==> config.mk <==
export PLATFORM = ihp-sg13g2
export DESIGN_NAME = microwave_mode_fsm
export DESIGN_NICKNAME = d
export VERILOG_FILES = /design/src/rtl/microwave_mode_fsm.sv
export SDC_FILE = /design/constraint.sdc
export NUM_CORES = 1
export LEC_CHECK = 0
export BUFFER_PORTS_ARGS = -buffer_cell sg13g2_buf_2
export CORE_MARGIN = 22
export CORE_UTILIZATION = 29
export DETAILED_ROUTE_END_ITERATION = 16
export SKIP_LAST_GASP = 1
export SYNTH_ARGS = -nofsm -noshare
export SYNTH_HDL_FRONTEND = slang
export SYNTH_SLANG_ARGS = --single-unit
==> constraint.sdc <==
create_clock -name clk -period 1.7 [get_ports clk]
set_input_delay 0.425 -clock clk [delete_from_list [all_inputs] [get_ports clk]]
set_output_delay 0.425 -clock clk [all_outputs]
set_load 0.02 [all_outputs]
==> src/rtl/microwave_mode_fsm.sv <==
// Microwave operating-mode FSM: IDLE/SET/RUN/STOP/FINISH, lamp, motor and end-of-cook beeper.
// Latency: 1 cycle, all outputs registered. Backpressure: none, button pulses are consumed on the cycle they arrive.
module microwave_mode_fsm #(
  parameter int CLK_HZ     = 100_000_000,
  parameter int FINISH_SEC = 3,
  parameter int BEEP_HZ    = 2
) (
  input  logic        clk,
  input  logic        reset,
  input  logic        btnU,
  input  logic        btnL,
  input  logic        btnC,
  input  logic        btnD,
  input  logic        door_open,
  input  logic [13:0] run_time,
  output logic [2:0]  mode,
  output logic        motor_en,
  output logic        lamp_on,
  output logic        buzzer
);

  typedef enum logic [2:0] {
    IDLE   = 3'b000,
    SET    = 3'b001,
    RUN    = 3'b010,
    STOP   = 3'b011,
    FINISH = 3'b100
  } mode_t;

  localparam logic [31:0] FIN_LAST  = 32'(FINISH_SEC * CLK_HZ - 1);
  localparam logic [31:0] BEEP_LAST = 32'(CLK_HZ / (2 * BEEP_HZ) - 1);

  mode_t       state_q;
  mode_t       state_d;
  logic [31:0] fin_cnt;
  logic [31:0] beep_cnt;
  logic        rt_zero;

  // Up/down buttons only matter to the time-setting stage.
  logic unused_btns;
  assign unused_btns = btnU ^ btnD;

  assign rt_zero = (run_time == '0);
  assign mode    = state_q;

  always_comb begin
    state_d = state_q;
    case (state_q)
      IDLE: begin
        if (btnC) state_d = SET;
      end
      SET: begin
        if (btnL)                             state_d = IDLE;
        else if (btnC && !rt_zero && !door_open) state_d = RUN;
      end
      RUN: begin
        if (door_open)    state_d = STOP;
        else if (btnL)    state_d = IDLE;
        else if (btnC)    state_d = STOP;
        else if (rt_zero) state_d = FINISH;
      end
      STOP: begin
        if (btnL)                   state_d = IDLE;
        else if (btnC && !door_open) state_d = rt_zero ? FINISH : RUN;
      end
      FINISH: begin
        if (btnC || btnL)           state_d = IDLE;
        else if (fin_cnt == FIN_LAST) state_d = IDLE;
      end
      default: state_d = IDLE;
    endcase
  end

  always_ff @(posedge clk or negedge reset) begin
    if (!reset) begin
      state_q  <= IDLE;
      motor_en <= 1'b0;
      lamp_on  <= 1'b0;
      buzzer   <= 1'b0;
      fin_cnt  <= '0;
      beep_cnt <= '0;
    end else begin
      state_q  <= state_d;
      motor_en <= (state_d == RUN);
      lamp_on  <= door_open | (state_d == RUN);
      if (state_d == FINISH && state_q == FINISH) begin
        fin_cnt <= fin_cnt + 32'd1;
        if (beep_cnt == BEEP_LAST) begin
          beep_cnt <= '0;
          buzzer   <= ~buzzer;
        end else begin
          beep_cnt <= beep_cnt + 32'd1;
        end
      end else if (state_d == FINISH) begin
        // Fresh entry: beeper starts high with both counters at zero.
        fin_cnt  <= '0;
        beep_cnt <= '0;
        buzzer   <= 1'b1;
      end else begin
        fin_cnt  <= '0;
        beep_cnt <= '0;
        buzzer   <= 1'b0;
      end
    end
  end

endmodule

## Word-level counts from Yosys, hierarchy flattened

Index checks and enable logic that the tools add are counted.

| word-level totals | value |
|---|---|
| register bits after elaboration | 70 |
| latch bits | 0 |
| RAM bits | 0 |
| bits in read-only memories | 0 |
| bits of input ports | 21 |
| output and inout port bits | 6 |
| memories | 0 |

| cells by class | value |
|---|---|
| add/subtract/negate cells | 2 |
| $mul | 0 |
| divide/modulo/power cells | 0 |
| magnitude comparators | 0 |
| equality and inequality tests | 9 |
| shift operators | 0 |
| muxes and demuxes | 19 |
| bitwise gates (word level) | 2 |
| reductions and logical operators | 9 |

Operators by type and width:

| cell | count |
|---|---|
| two-way mux 32 bit | 3 |
| adder 32 x 1 -> 32 bit, second input constant | 2 |
| two-way mux 3 bit | 12 |
| equality test 32 x 25 -> 1 bit, second input constant | 1 |
| equality test 32 x 29 -> 1 bit, second input constant | 1 |
| case mux 3 bit (5 select lines) | 1 |
| zero test 14 bit | 1 |
| equality test 3 x 2 -> 1 bit, second input constant | 3 |
| equality test 3 bit, second input constant | 2 |
| logical AND 1 bit | 4 |
| equality test 3 x 1 -> 1 bit, second input constant | 1 |
| zero test 3 bit | 1 |
| two-way mux 1 bit | 3 |
| zero test 1 bit | 2 |
| != test 2 x 1 -> 1 bit, second input constant | 1 |
| logical OR 1 bit | 1 |
| NOT 1 bit | 1 |
| OR 1 bit | 1 |

## Longest topological paths before layout

Gate-level depths: netlist (run 1).

| logic depth | value |
|---|---|
| depth in word-level cells | 10 |
| mapped depth | 6 |

## Least setup slack after synthesis (run 1)

Ideal clock, no wire load.

| timing | value |
|---|---|
| kind | input-to-reg |
| from | input port run_time[7] |
| to | register buzzer |
| setup time | 120 ps |
| arrival | 1,247 ps |
| required time | 1,580 ps |
| path slack | 333 ps |
| cell stages on the path | 5 |
| path through | nor4_1 > nand4_1 > or2_1 > nor4_1 > mux2_1 |

| on the way | value |
|---|---|
| word-level cells in the longest chain between the ends | 10 |
| elaborated cells between the ends (all ways) | 19 |
| classes of those cells | eq/ne: 2; mux: 12; reduce/logical: 5 |

RTL lines:

| what | line | source |
|---|---|---|
| from (decl) | 15 | `input logic [13:0] run_time,` |
| zero test 14 bit (*) | 43 | `assign rt_zero = (run_time == '0);` |
| zero test 1 bit | 54 | `else if (btnC && !rt_zero && !door_open) state_d = RUN;` |
| logical AND 1 bit (2 in series) | 54 |  |
| two-way mux 3 bit | 54 |  |
| two-way mux 3 bit | 53 | `if (btnL) state_d = IDLE;` |
| case mux 3 bit (5 select lines) (*) | 48 | `case (state_q)` |
| equality test 3 bit (*) | 86, 94 |  |
| two-way mux 1 bit / logical AND 1 bit (equally long branches) | 94, 86 |  |
| two-way mux 1 bit / != test 2 x 1 -> 1 bit (equally long branches) | n/a |  |
| to (signal assigned) | 90 | `buzzer <= ~buzzer;` |
| to (decl) | 19 | `output logic buzzer` |

Mark *: on every way between the ends. The rest lies on a longest branch, timed or not.
A chain may end at the register's enable or synchronous reset.

## Worst setup path in the final report (run 1)

| timing | value |
|---|---|
| from | register fin_cnt[0] |
| to | register beep_cnt[30] |

| on the way | value |
|---|---|
| word-level cells in the longest chain between the ends | 7 |

RTL lines:

| what | line | source |
|---|---|---|
| from (decl) | 35 | `logic [31:0] fin_cnt;` |
| from (signal assigned) | 87 | `fin_cnt <= fin_cnt + 32'd1;` |
| equality test 32 x 29 -> 1 bit | 68 | `else if (fin_cnt == FIN_LAST) state_d = IDLE;` |
| two-way mux 3 bit | 68 |  |
| two-way mux 3 bit | 67 | `if (btnC \|\| btnL) state_d = IDLE;` |
| case mux 3 bit (5 select lines) | 48 |  |
| equality test 3 bit | 86 | `if (state_d == FINISH && state_q == FINISH) begin` |
| logical AND 1 bit | 86 |  |
| two-way mux 32 bit | 86 |  |
| to (signal assigned) | 92 | `beep_cnt <= beep_cnt + 32'd1;` |
| to (decl) | 36 | `logic [31:0] beep_cnt;` |

Every way passes these cells.

==> Implementation_results.wiki, run 1 <==
{| class="wikitable"
! Metric !! Value
|-
| Result of the run || finished with violations
|-
| Violated checks || fanout limit
|-
| Wire per inst || 23.1 um
|-
| Number of antenna repair diodes || 0
|-
| Clock network fraction of total power || 45.9%
|-
| Data required time at the worst endpoint || 1.86 ns
|-
| # rows || 39
|-
| Synthesized netlist net count || approximately 380
|-
| Number of storage elements in the synthesis netlist || 70
|-
| Library cell with the highest instance count after synthesis || dfrbpq_1
|-
| Post-Route Setup TNS || 0 ns
|-
| Warning count from the yosys run || 1
|-
| Root Driver || buf_8
|-
| Die span in x || 193 um
|-
| Total Wirelength || approximately 10000 um
|-
| Initial Utilization || approximately 29%
|-
| Initial antenna violation count || 0
|-
| First-pass detailed-route iteration total || 4
|-
| Number of placed I/O pins || 27
|-
| Clock tree from TritonCTS || done
|-
| Die boundary height || 193 um
|-
| Cell Count Post-Placement || 409
|-
| GRT Total Usage || under 10%
|-
| Max capacitance violation total || 0
|-
| Clock latency at the later pin of the worst-skew pair || 0.29 ns
|-
| Via count normalized by instance count || ~6.3
|-
| Static leakage || 933 nW
|-
| Sequential-to-total area share from yosys stat || between 50 and 60%
|-
| Largest net degree at the start of global routing || 17
|-
| Fin crit period || 1.51 ns
|-
| Cell types with the highest counts after synthesis || dfrbpq_1, nor2_1, xor2_1
|-
| Leading post-synthesis cells by cell area || dfrbpq_1, xor2_1, nor2_1
|-
| Core Footprint || 21900 um^2
|-
| Buffer depth of the longest clock path || 2
|-
| Cell variety after synth || 32
|-
| NumNets Final || 449
|-
| Final Non-Filler Cells || between 400 and 500
|-
| # clock sinks || 70
|-
| H-tree depth || 4
|-
| PD cells || 566 nW/um^2
|-
| Number of buffers inserted during clock tree synthesis || 17
|-
| Average size of a mapped cell || approximately 18 um^2
|-
| Drt drc || 0
|-
| Overall overflow remaining after global route || 0
|-
| Highest clock rate || 0.661 GHz
|-
| Post-cts sizing count || 0
|-
| Layout area overhead || 19.2%
|-
| Wire length of the first global-routing pass || 17000 um
|-
| Overall power consumption || 4.33 mW
|-
| Count of endpoints failing hold in the final timing report || 0
|-
| Post-synthesis cell area || 6420 um^2
|-
| Synth Flop Type || dfrbpq_1
|-
| Number of max-fanout violations in the final report || 1
|-
| Post-route antenna net violation count || 0
|-
| Vias in the first global route || 2798
|-
| Final number of setup-violating endpoints || 0
|-
| Post-Synthesis Cells || 360
|-
| CP Launch Type || flip-flop
|-
| Detailed router's first-iteration violation count || 119
|-
| Slew margin rel. || 88.3%
|-
| Cell-internal power || 3.70 mW
|-
| Unrepaired setup endpoints after global routing || false
|-
| CP Max Fanout || 8
|-
| Count of input and output buffers || 24
|-
| Clock transition at the registers of the reported paths || approximately 0.030 ns
|-
| Die Footprint || between 30000 and 40000 um^2
|-
| Proportion of layout cells with a drive suffix above 1 || 12.4%
|-
| Fraction of post-synthesis cell area in the top cell type by area || ~53%
|-
| Element type at the critical path end || flip-flop
|-
| Net switching component of the power || 627 uW
|-
| Number of cells on the worst hold path || 2
|-
| R2R depth || 7
|-
| Worst-case clock skew || 0.00571 ns
|-
| Number of filler cells placed in the layout || roughly 1400
|-
| Number of well taps || 0
|-
| Maximum VDD drop || 7570 uV
|-
| Most area-hungry cell type in the Yosys netlist || dfrbpq_1
|-
| Final-report max-slew violation count || 0
|-
| Share of power burned in combinational logic || approximately 2.2%
|-
| Least-Margin Pin Slew || 0.293 ns
|-
| Switching power share of the total || 14.5%
|-
| HPWL after detailed placement || 7450 um
|-
| Final worst path period share || approximately 89%
|-
| Setup fix buffers added after clock tree synthesis || 0
|-
| Sequential cell fraction of total power || 51.9%
|-
| Routed vias || 2727
|-
| Hold bufs inserted after CTS || 0
|-
| Final weighted congestion in routability-driven placement || 0.547
|-
| Min-Delay Path Class || reg2reg
|-
| Path type of the worst setup path || reg2reg
|-
| Data arrival time of the critical path || 1.68 ns
|}
## cell type report
type | count | area (um^2) | share of cell area [%]
sequential | 70 | 3430 | 44.8
multi-input combinational | 272 | 2850 | 37.2
clock buffer | 17 | 749 | 9.80
timing repair buffer | 62 | 543 | 7.09
clock inverter | 10 | 54.4 | 0.712
inverter | 5 | 27.2 | 0.356
## power groups by stage
| stage | clock, mW | combinational (mW) | sequential [mW] |
|---|---|---|---|
| 6_report | 1.99 | 0.0955 | 2.25 |
| 5_1_grt | 2.09 | 0.105 | 2.25 |
| 4_1_cts | 2.02 | 0.0960 | 2.25 |
| 3_5_place_dp | 0 | 0.0955 | 2.27 |
| 3_3_place_gp | 0 | 0.0929 | 2.27 |
| 2_1_floorplan | 0 | 0.0251 | 2.28 |
## registers in the layout, summed over array words and instances (netlist names)
| name | cells |
|---|---|
| lamp_on | 1 |
| buzzer | 1 |
| mode | 3 |
| motor_en | 1 |
| beep_cnt | 32 |
| fin_cnt | 32 |
## worst max-delay path, stage by stage (launching register included)
cell and delay (ns):
dfrbpq_1 0.23, nand4_1 0.23, nor4_1 0.20, nand4_1 0.27, nand2_2 0.12, buf_2 0.16
buf_4 0.14, a21oi_1 0.04
## placed cells by master (no fill, tap or decap), types with 15 or more instances in the layout
master and instances:
dfrbpq_1 70, nor2_1 62, xor2_1 42, buf_1 30
nand4_1 29, buf_2 29, nand3_1 21, nand2_1 19
buf_16 16, inv_1 15
## routing by layer
metal | vias to the layer above | GRT usage, % | wire length, um
Metal1 | 1462 | - | -
Metal2 | 1236 | 10.0 | 5640
Metal4 | 2 | 0 | 102
Metal5 | - | 0 | 2
Metal3 | 27 | 6.24 | 4350
## per-stage QoR
step,utilization (%),worst slack (ns),area (um^2),hold slack (ns)
floorplan,-,0.333,6420,0.285
global placement,31.3,0.181,6850,0.300
detailed placement,31.3,0.170,6850,0.309
CTS,35.0,0.161,7650,0.315
global route,35.0,0.0353,7650,0.321
finish,35.0,0.186,7650,0.313
## cells by family (layout without fill, tap and decap cells)
| group | Yosys count | after routing | share of synthesized area (%) |
|---|---|---|---|
| AOI/OAI and AO/OA | 22 | 22 | 3.31 |
| xor gates and xnor gates | 56 | 56 | 12.7 |
| buffers and inverters | 18 | 94 | 2.23 |
| DFF | 70 | 70 | 53.4 |
| muxes | 1 | 1 | 0.283 |
| and+or+nand+nor | 193 | 193 | 28.1 |
## path summary, 6_finish.rpt
check | startpoint | to | slack [ns]
max | fin_cnt[0]$_DFF_PN0_ | beep_cnt[30]$_DFF_PN0_ | 0.19
min | beep_cnt[22]$_DFF_PN0_ | beep_cnt[22]$_DFF_PN0_ | 0.31
max reg2reg | fin_cnt[0]$_DFF_PN0_ | beep_cnt[30]$_DFF_PN0_ | 0.19
min reg2reg | beep_cnt[22]$_DFF_PN0_ | beep_cnt[22]$_DFF_PN0_ | 0.31
max in group asynchronous | reset | beep_cnt[14]$_DFF_PN0_ | 0.89
min in group asynchronous | reset | beep_cnt[18]$_DFF_PN0_ | 0.52
Note: power is estimated with default switching activity, not from simulation.
==> inputs of run 2 (changes only) <==
Settings changed: ABC_AREA from default to 1.
==> run 2 against run 1 <==
Against the previous run: the run ends with fanout limit, setup timing unresolved; via count rose by 26%; largest cell class unchanged; cell area rose by 14%; maximum frequency decreased by 27%; first-iteration DRC count rose by 32%; highest routed layer is now Metal4.
==> Implementation_results.wiki, run 2 <==
{| class="wikitable"
! Metric !! Value
|-
| Clock tree from TritonCTS || done
|-
| Cell-internal power || 3.75 mW (+1.2%)
|-
| Number of cells on the worst hold path || 2 (unchanged)
|-
| Data required time at the worst endpoint || 1.86 ns (about the same)
|-
| Final worst path period share || 121% (+32 points)
|-
| Final Non-Filler Cells || 620 (+42%)
|-
| Wire length of the first global-routing pass || 19900 um (+17%)
|-
| Total Wirelength || 12500 um (+24%)
|-
| Final weighted congestion in routability-driven placement || 0.513 (-6.1%)
|-
| Layout area overhead || 42.7%
|-
| Most common cell after layout, fill and taps aside || buf_1
|-
| Final-report max-slew violation count || 0 (unchanged)
|-
| Cell variety after synth || 24 (-25%)
|-
| Drt drc || 0 (unchanged)
|-
| Maximum VDD drop || 6910 uV (-8.8%)
|-
| Proportion of layout cells with a drive suffix above 1 || 21.8% (+9.4 points)
|-
| Core Footprint || 20800 um^2 (-4.8%)
|-
| Endpoint of the most critical register-to-register path || beep_cnt[9]$_DFF_PN0_
|-
| Fraction of post-synthesis cell area in the top cell type by area || 56.2% (+2.7 points)
|-
| Slowest cell on the critical path || dfrbpq_2
|-
| Slew margin rel. || 90.6% (+2.3 points)
|-
| Leading post-synthesis cells by cell area || dfrbpq_1, nor3_1, nor2_1
|-
| Post-Synthesis Cells || 398 (+11%)
|-
| Hold Path End || beep_cnt[23]$_DFF_PN0_
|-
| Highest clock rate || 0.484 GHz (-27%)
|-
| Switching power share of the total || 15.6% (+1.1 points)
|-
| Sequential-to-total area share from yosys stat || 56.2% (+2.7 points)
|-
| Initial Utilization || 29.3% (-0.036 points)
|-
| Library cell with the highest instance count after synthesis || nor2_1
|-
| Synthesized netlist net count || 419 (+10%)
|-
| Number of storage elements in the synthesis netlist || 70 (unchanged)
|-
| Via count normalized by instance count || 5.54 (-11%)
|-
| Largest net degree at the start of global routing || 17 (unchanged)
|-
| HPWL after detailed placement || 7950 um (+6.6%)
|-
| Beginning of the worst register-to-register path || beep_cnt[0]$_DFF_PN0_
|-
| Overall overflow remaining after global route || 0 (unchanged)
|-
| Fin crit period || 2.07 ns (+0.552 ns)
|-
| Root Driver || buf_8
|-
| Number of buffers inserted during clock tree synthesis || 17 (unchanged)
|-
| CP Max Fanout || 2 (-6)
|-
| Dominant cell type by count on the critical path || buf_1
|-
| PD cells || 510 nW/um^2 (-10%)
|-
| Min-delay src || beep_cnt[23]$_DFF_PN0_
|-
| Cell Count Post-Placement || 490 (+20%)
|-
| Count of input and output buffers || 24 (unchanged)
|-
| Die Footprint || 35800 um^2 (-3.8%)
|-
| Cell types with the highest counts after synthesis || nor2_1, dfrbpq_1, nor3_1
|-
| Number of placed I/O pins || 27 (unchanged)
|-
| Post-route antenna net violation count || 0 (unchanged)
|-
| Count of endpoints failing hold in the final timing report || 0 (unchanged)
|-
| Number of antenna repair diodes || 0 (unchanged)
|-
| Initial antenna violation count || 0 (unchanged)
|-
| # clock sinks || 70 (unchanged)
|-
| Final number of setup-violating endpoints || 33 (+33)
|-
| R2R Setup Slk || -0.37 ns (-0.55 ns)
|-
| Max capacitance violation total || 0 (unchanged)
|-
| Unrepaired setup endpoints after global routing || true
|-
| Net switching component of the power || 693 uW (+11%)
|-
| Die boundary height || 189 um (-1.9%)
|-
| R2R depth || 25 (+18)
|-
| Setup slack after layout || -0.365 ns (-0.552 ns)
|-
| Result of the run || finished with violations
|-
| Element type at the critical path end || flip-flop
|-
| First-pass detailed-route iteration total || 4 (unchanged)
|-
| # rows || 38 (-2.6%)
|-
| H-tree depth || 4 (unchanged)
|-
| Violated checks || fanout limit, setup timing
|-
| Least-Margin Pin Slew || 0.236 ns (-0.0573 ns)
|-
| Clock network fraction of total power || 45.1% (-0.8 points)
|-
| NumNets Final || 633 (+41%)
|-
| Post-synthesis cell area || 6110 um^2 (-4.9%)
|-
| Wire per inst || 20.1 um (-13%)
|-
| Buffer depth of the longest clock path || 2 (unchanged)
|-
| Average size of a mapped cell || 15.3 um^2 (-14%)
|-
| CP Launch Type || flip-flop
|-
| Number of max-fanout violations in the final report || 1 (unchanged)
|-
| Crit path largest cell delay || 0.19 ns (-0.08 ns)
|-
| Static leakage || 809 nW (-13%)
|-
| Vias in the first global route || 3433 (+23%)
|-
| Warning count from the yosys run || 1 (unchanged)
|-
| Share of power burned in combinational logic || 3.3% (+1.1 points)
|-
| Synth Flop Type || dfrbpq_1
|-
| Worst-case clock skew || 0.00400 ns (-0.00171 ns)
|-
| Min-Delay Path Class || reg2reg
|-
| Path type of the worst setup path || reg2reg
|-
| Number of well taps || 0 (unchanged)
|-
| Number of buffers and inverters on the critical path || 16 (+14)
|-
| Detailed router's first-iteration violation count || 157 (+32%)
|-
| Clock latency at the later pin of the worst-skew pair || 0.29 ns (about the same)
|-
| Top Family by Delay on Critical Path || buffers and inverters
|-
| Data arrival time of the critical path || 2.23 ns (+0.55 ns)
|-
| Sequential cell fraction of total power || 51.6% (-0.3 points)
|-
| GRT Total Usage || 4.74% (+0.79 points)
|-
| Number of filler cells placed in the layout || 1254 (-8.5%)
|-
| Routed vias || 3433 (+26%)
|-
| Post-Route Setup TNS || -6.83 ns (-6.83 ns)
|-
| Clock transition at the registers of the reported paths || 0.03 ns (about the same)
|-
| Most area-hungry cell type in the Yosys netlist || dfrbpq_1
|-
| Die span in x || 189 um (-1.9%)
|-
| Top library cells by usage in the layout, fill and taps aside || buf_1, dfrbpq_1, nor2_1, inv_1, nor3_1
|}
## run 2: changes by cell type after synthesis, moves of 6 or more
cell / delta
and2_1: -6
and3_1: -6
inv_1: +59
nand2_1: +16
nand3_1: -9
nand4_1: -18
nor2_1: +12
nor2b_1: +7
nor3_1: +63
or3_1: -6
xnor2_1: -13
xor2_1: -42
## run 2: power by group through the flow
stage	logic (mW)	clock network [mW]	registers [mW]
floorplan	0.0500	0	2.32
global placement	0.143	0	2.31
detailed placement	0.149	0	2.31
CTS	0.149	2.03	2.29
global route	0.163	2.09	2.29
finish	0.146	2.00	2.29
## run 2: worst max path at each step
stage,start,end,cells past startpoint
floorplan,fin_cnt[1]$_DFF_PN0_,fin_cnt[31]$_DFF_PN0_,14
global placement,fin_cnt[2]$_DFF_PN0_,fin_cnt[30]$_DFF_PN0_,16
detailed placement,fin_cnt[1]$_DFF_PN0_,fin_cnt[30]$_DFF_PN0_,16
CTS,fin_cnt[1]$_DFF_PN0_,fin_cnt[31]$_DFF_PN0_,16
global route,beep_cnt[0]$_DFF_PN0_,beep_cnt[16]$_DFF_PN0_,24
finish,beep_cnt[0]$_DFF_PN0_,beep_cnt[9]$_DFF_PN0_,25
## run 2: tightest hold or removal path, cell delays in order (launching register included)
cell      delay, ns
dfrbpq_1       0.17
a21oi_1        0.04
nor3_1         0.03
## run 2: what timing repair did
item	4_1_cts	5_1_grt
gates resized for setup	14	45
pin swaps	5	25
endpoints found under the setup margin	21	41
setup buffers	99	49
hold buffers	0	0
## run 2: per-layer routing
metal / wire, um / vias to the layer above / global-route usage (%)
Metal5: 0 / - / 0
Metal4: 381 / 0 / 0.113
Metal3: 5080 / 78 / 7.39
Metal2: 7000 / 1556 / 12.0
Metal1: - / 1799 / -
## run 2: final cells by class
cell class                 instances  area [um^2]  share of cell area (%)
multi-input combinational        259         2530                    29.1
timing repair buffer             200         1580                    18.1
clock buffer                      17          749                    8.60
clock inverter                    10         54.4                   0.625
sequential                        70         3430                    39.4
inverter                          64          365                    4.19
## run 2: cells by family after synthesis
group / count (synthesis) / share of synthesized area [%]
AOI/OAI and AO/OA: 17 / 2.59
xor gates and xnor gates: 1 / 0.238
DFF: 70 / 56.2
and+or+nand+nor: 241 / 34.7
buffers and inverters: 69 / 6.30
## run 2: through the flow
stage | util [%] | setup slack [ns] | hold slack [ns] | cell area (um^2) | power [mW]
after detailed placement | 33.1 | -0.242 | 0.283 | 6890 | 2.46
after global routing | 41.8 | -0.520 | 0.313 | 8710 | 4.55
final | 41.8 | -0.365 | 0.288 | 8710 | 4.44
after global placement | 33.1 | -0.233 | 0.278 | 6890 | 2.45
after CTS | 40.7 | -0.223 | 0.290 | 8460 | 4.47
after floorplan | - | -0.277 | 0.247 | 6150 | 2.37
==> inputs of run 3 (changes only) <==
Settings changed: SETUP_SLACK_MARGIN from default to 0.4.
==> run 3 against run 2 <==
Against the previous run: the run still ends with fanout limit, setup timing unresolved; setup slack lost 0.031 ns; maximum frequency down 1.5%; clock skew is 0.0052 ns higher; total power decreased by 0.25%; critical endpoint is now fin_cnt[6]$_DFF_PN0_; largest cell class unchanged; highest routed layer is now Metal5.
==> Implementation_results.wiki, run 3 (same netlist as run 2, synthesis figures left out) <==
{| class="wikitable"
! Metric !! Value
|-
| Result of the run || finished with violations
|-
| Violated checks || fanout limit, setup timing
|-
| Number of max-fanout violations in the final report || 1 (unchanged)
|-
| Number of antenna repair diodes || 0 (unchanged)
|-
| NumNets Final || 607 (-4.1%)
|-
| Maximum VDD drop || 5020 uV (-27%)
|-
| Wire length of the first global-routing pass || 18700 um (-5.9%)
|-
| Share of the core filled with cells || 42.9% (+1.0 points)
|-
| Proportion of layout cells with a drive suffix above 1 || 30.8% (+9.0 points)
|-
| Core Footprint || 20800 um^2 (unchanged)
|-
| Cell Count Post-Placement || 492 (+0.41%)
|-
| Pre-CTS setup slack || -0.213 ns (+0.0293 ns)
|-
| Highest clock rate || 0.477 GHz (-1.5%)
|-
| Largest net degree at the start of global routing || 17 (unchanged)
|-
| Most common cell after layout, fill and taps aside || buf_1
|-
| Via count normalized by instance count || 5.52 (-0.27%)
|-
| Final Non-Filler Cells || 594 (-4.2%)
|-
| Post-route antenna net violation count || 0 (unchanged)
|-
| Crit path largest cell delay || 0.19 ns (about the same)
|-
| Number of filler cells placed in the layout || 1244 (-0.80%)
|-
| H-tree depth || 4 (unchanged)
|-
| Post-Route Setup TNS || -6.44 ns (+0.391 ns)
|-
| CP Max Fanout || 3 (+1)
|-
| Dominant cell type by count on the critical path || buf_1
|-
| Clock transition at the registers of the reported paths || 0.03 ns (about the same)
|-
| Detailed router's first-iteration violation count || 127 (-19%)
|-
| Number of buffers and inverters on the critical path || 21 (+5)
|-
| WL Metal2 || 7110 um (+1.5%)
|-
| Design Area, Final || 8930 um^2 (+2.5%)
|-
| Routed vias || 3280 (-4.5%)
|-
| Root Driver || buf_8
|-
| Number of placed I/O pins || 27 (unchanged)
|-
| Worst slack on hold paths || 0.298 ns (+0.00985 ns)
|-
| Overall power consumption || 4.43 mW (-0.25%)
|-
| PD cells || 496 nW/um^2 (-2.6%)
|-
| Initial antenna violation count || 0 (unchanged)
|-
| Layout area overhead || 46.2%
|-
| Die span in x || 189 um (unchanged)
|-
| Fin crit period || 2.10 ns (+0.0309 ns)
|-
| Slew margin rel. || 89.9% (-0.65 points)
|-
| Path type of the worst setup path || reg2reg
|-
| Hold bufs inserted after CTS || 0 (unchanged)
|-
| Drt drc || 0 (unchanged)
|-
| Min-Delay Path Class || reg2reg
|-
| Die boundary height || 189 um (unchanged)
|-
| Final number of setup-violating endpoints || 30 (-9.1%)
|-
| Buffer depth of the longest clock path || 2 (unchanged)
|-
| Top Family by Delay on Critical Path || buffers and inverters
|-
| Final-report max-slew violation count || 0 (unchanged)
|-
| Data arrival time of the critical path || 2.26 ns (+0.03 ns)
|-
| Die Footprint || 35800 um^2 (unchanged)
|-
| Static leakage || 801 nW (-0.99%)
|-
| GRT Total Usage || 4.46% (-0.29 points)
|-
| Post-DP Area || 6920 um^2 (+0.39%)
|-
| # rows || 38 (unchanged)
|-
| Wire per inst || 20.8 um (+3.4%)
|-
| Unrepaired setup endpoints after global routing || true
|-
| Vias in the first global route || 3215 (-6.4%)
|-
| # clock sinks || 70 (unchanged)
|-
| Overall overflow remaining after global route || 0 (unchanged)
|-
| Slowest cell on the critical path || dfrbpq_2
|-
| First-pass detailed-route iteration total || 4 (unchanged)
|-
| Worst-case clock skew || 0.00916 ns (+0.00516 ns)
|-
| Final worst path period share || 123% (+1.8 points)
|-
| Number of well taps || 0 (unchanged)
|-
| Setup slack after layout || -0.396 ns (-0.0309 ns)
|-
| Max capacitance violation total || 0 (unchanged)
|-
| Number of buffers inserted during clock tree synthesis || 17 (unchanged)
|-
| Wire length on Metal3 || 4780 um (-6.1%)
|-
| Final weighted congestion in routability-driven placement || 0.541 (+5.4%)
|-
| Top library cells by usage in the layout, fill and taps aside || buf_1, dfrbpq_1, nor2_1, inv_1, buf_2
|-
| Clock tree from TritonCTS || done
|-
| Element type at the critical path end || flip-flop
|-
| Count of input and output buffers || 24 (unchanged)
|-
| Data required time at the worst endpoint || 1.86 ns (about the same)
|-
| Initial Utilization || 29.3% (unchanged)
|-
| Clock latency at the later pin of the worst-skew pair || 0.29 ns (about the same)
|-
| Total Wirelength || 12300 um (-0.96%)
|-
| HPWL after detailed placement || 7830 um (-1.4%)
|-
| Least-Margin Pin Slew || 0.252 ns (+0.0163 ns)
|-
| Count of endpoints failing hold in the final timing report || 0 (unchanged)
|-
| Metal4 routed wirelength || 460 um (+21%)
|-
| CP Launch Type || flip-flop
|}
==> run 3: changes by cell type in the layout (fill, tap and decap cells not counted), sizes merged <==
cell | previous run | this run
buf | 217 | 191
==> run 3: what timing repair did <==
action	CTS	global route
setup buffers	48	27
pin swaps	18	27
endpoints found under the setup margin	64	65
gates resized for setup	51	72
==> run 3: worst min-delay path, cell delays in order (launching register included) <==
cell,delay (ns)
dfrbpq_1,0.18
a21oi_2,0.05
nor3_2,0.03
==> run 3: layout make-up <==
class	instances	area (um^2)	share of cell area, %
inverter	64	379	4.25
sequential	70	3440	38.5
multi-input combinational	259	2640	29.6
timing repair buffer	174	1660	18.6
clock inverter	10	54.4	0.610
clock buffer	17	749	8.39
==> run 3: report_power, final <==
part / switching (mW) / internal, mW / total [mW]
clock: 0.573 / 1.42 / 2.00
combinational: 0.0934 / 0.0514 / 0.145
sequential: 0.0163 / 2.27 / 2.29
total: 0.683 / 3.75 / 4.43
==> run 3: path summary, 6_finish.rpt <==
path / startpoint / end / slack [ns] / depth (start not counted)
max reg2reg: fin_cnt[0]$_DFF_PN0_ / fin_cnt[6]$_DFF_PN0_ / -0.40 / 27
max: fin_cnt[0]$_DFF_PN0_ / fin_cnt[6]$_DFF_PN0_ / -0.40 / 27
max in group asynchronous: reset / fin_cnt[23]$_DFF_PN0_ / 0.86 / 3
min reg2reg: fin_cnt[24]$_DFF_PN0_ / fin_cnt[24]$_DFF_PN0_ / 0.30 / 2
min in group asynchronous: reset / beep_cnt[30]$_DFF_PN0_ / 0.36 / 1
min: fin_cnt[24]$_DFF_PN0_ / fin_cnt[24]$_DFF_PN0_ / 0.30 / 2
==> run 3: per-layer routing <==
metal   share of wire (%)  vias up  track usage (%)
Metal5             0.0081        -                0
Metal4                3.7        2            0.200
Metal3                 39       75             6.88
Metal2                 58     1456             11.3
Metal1                  -     1747                -
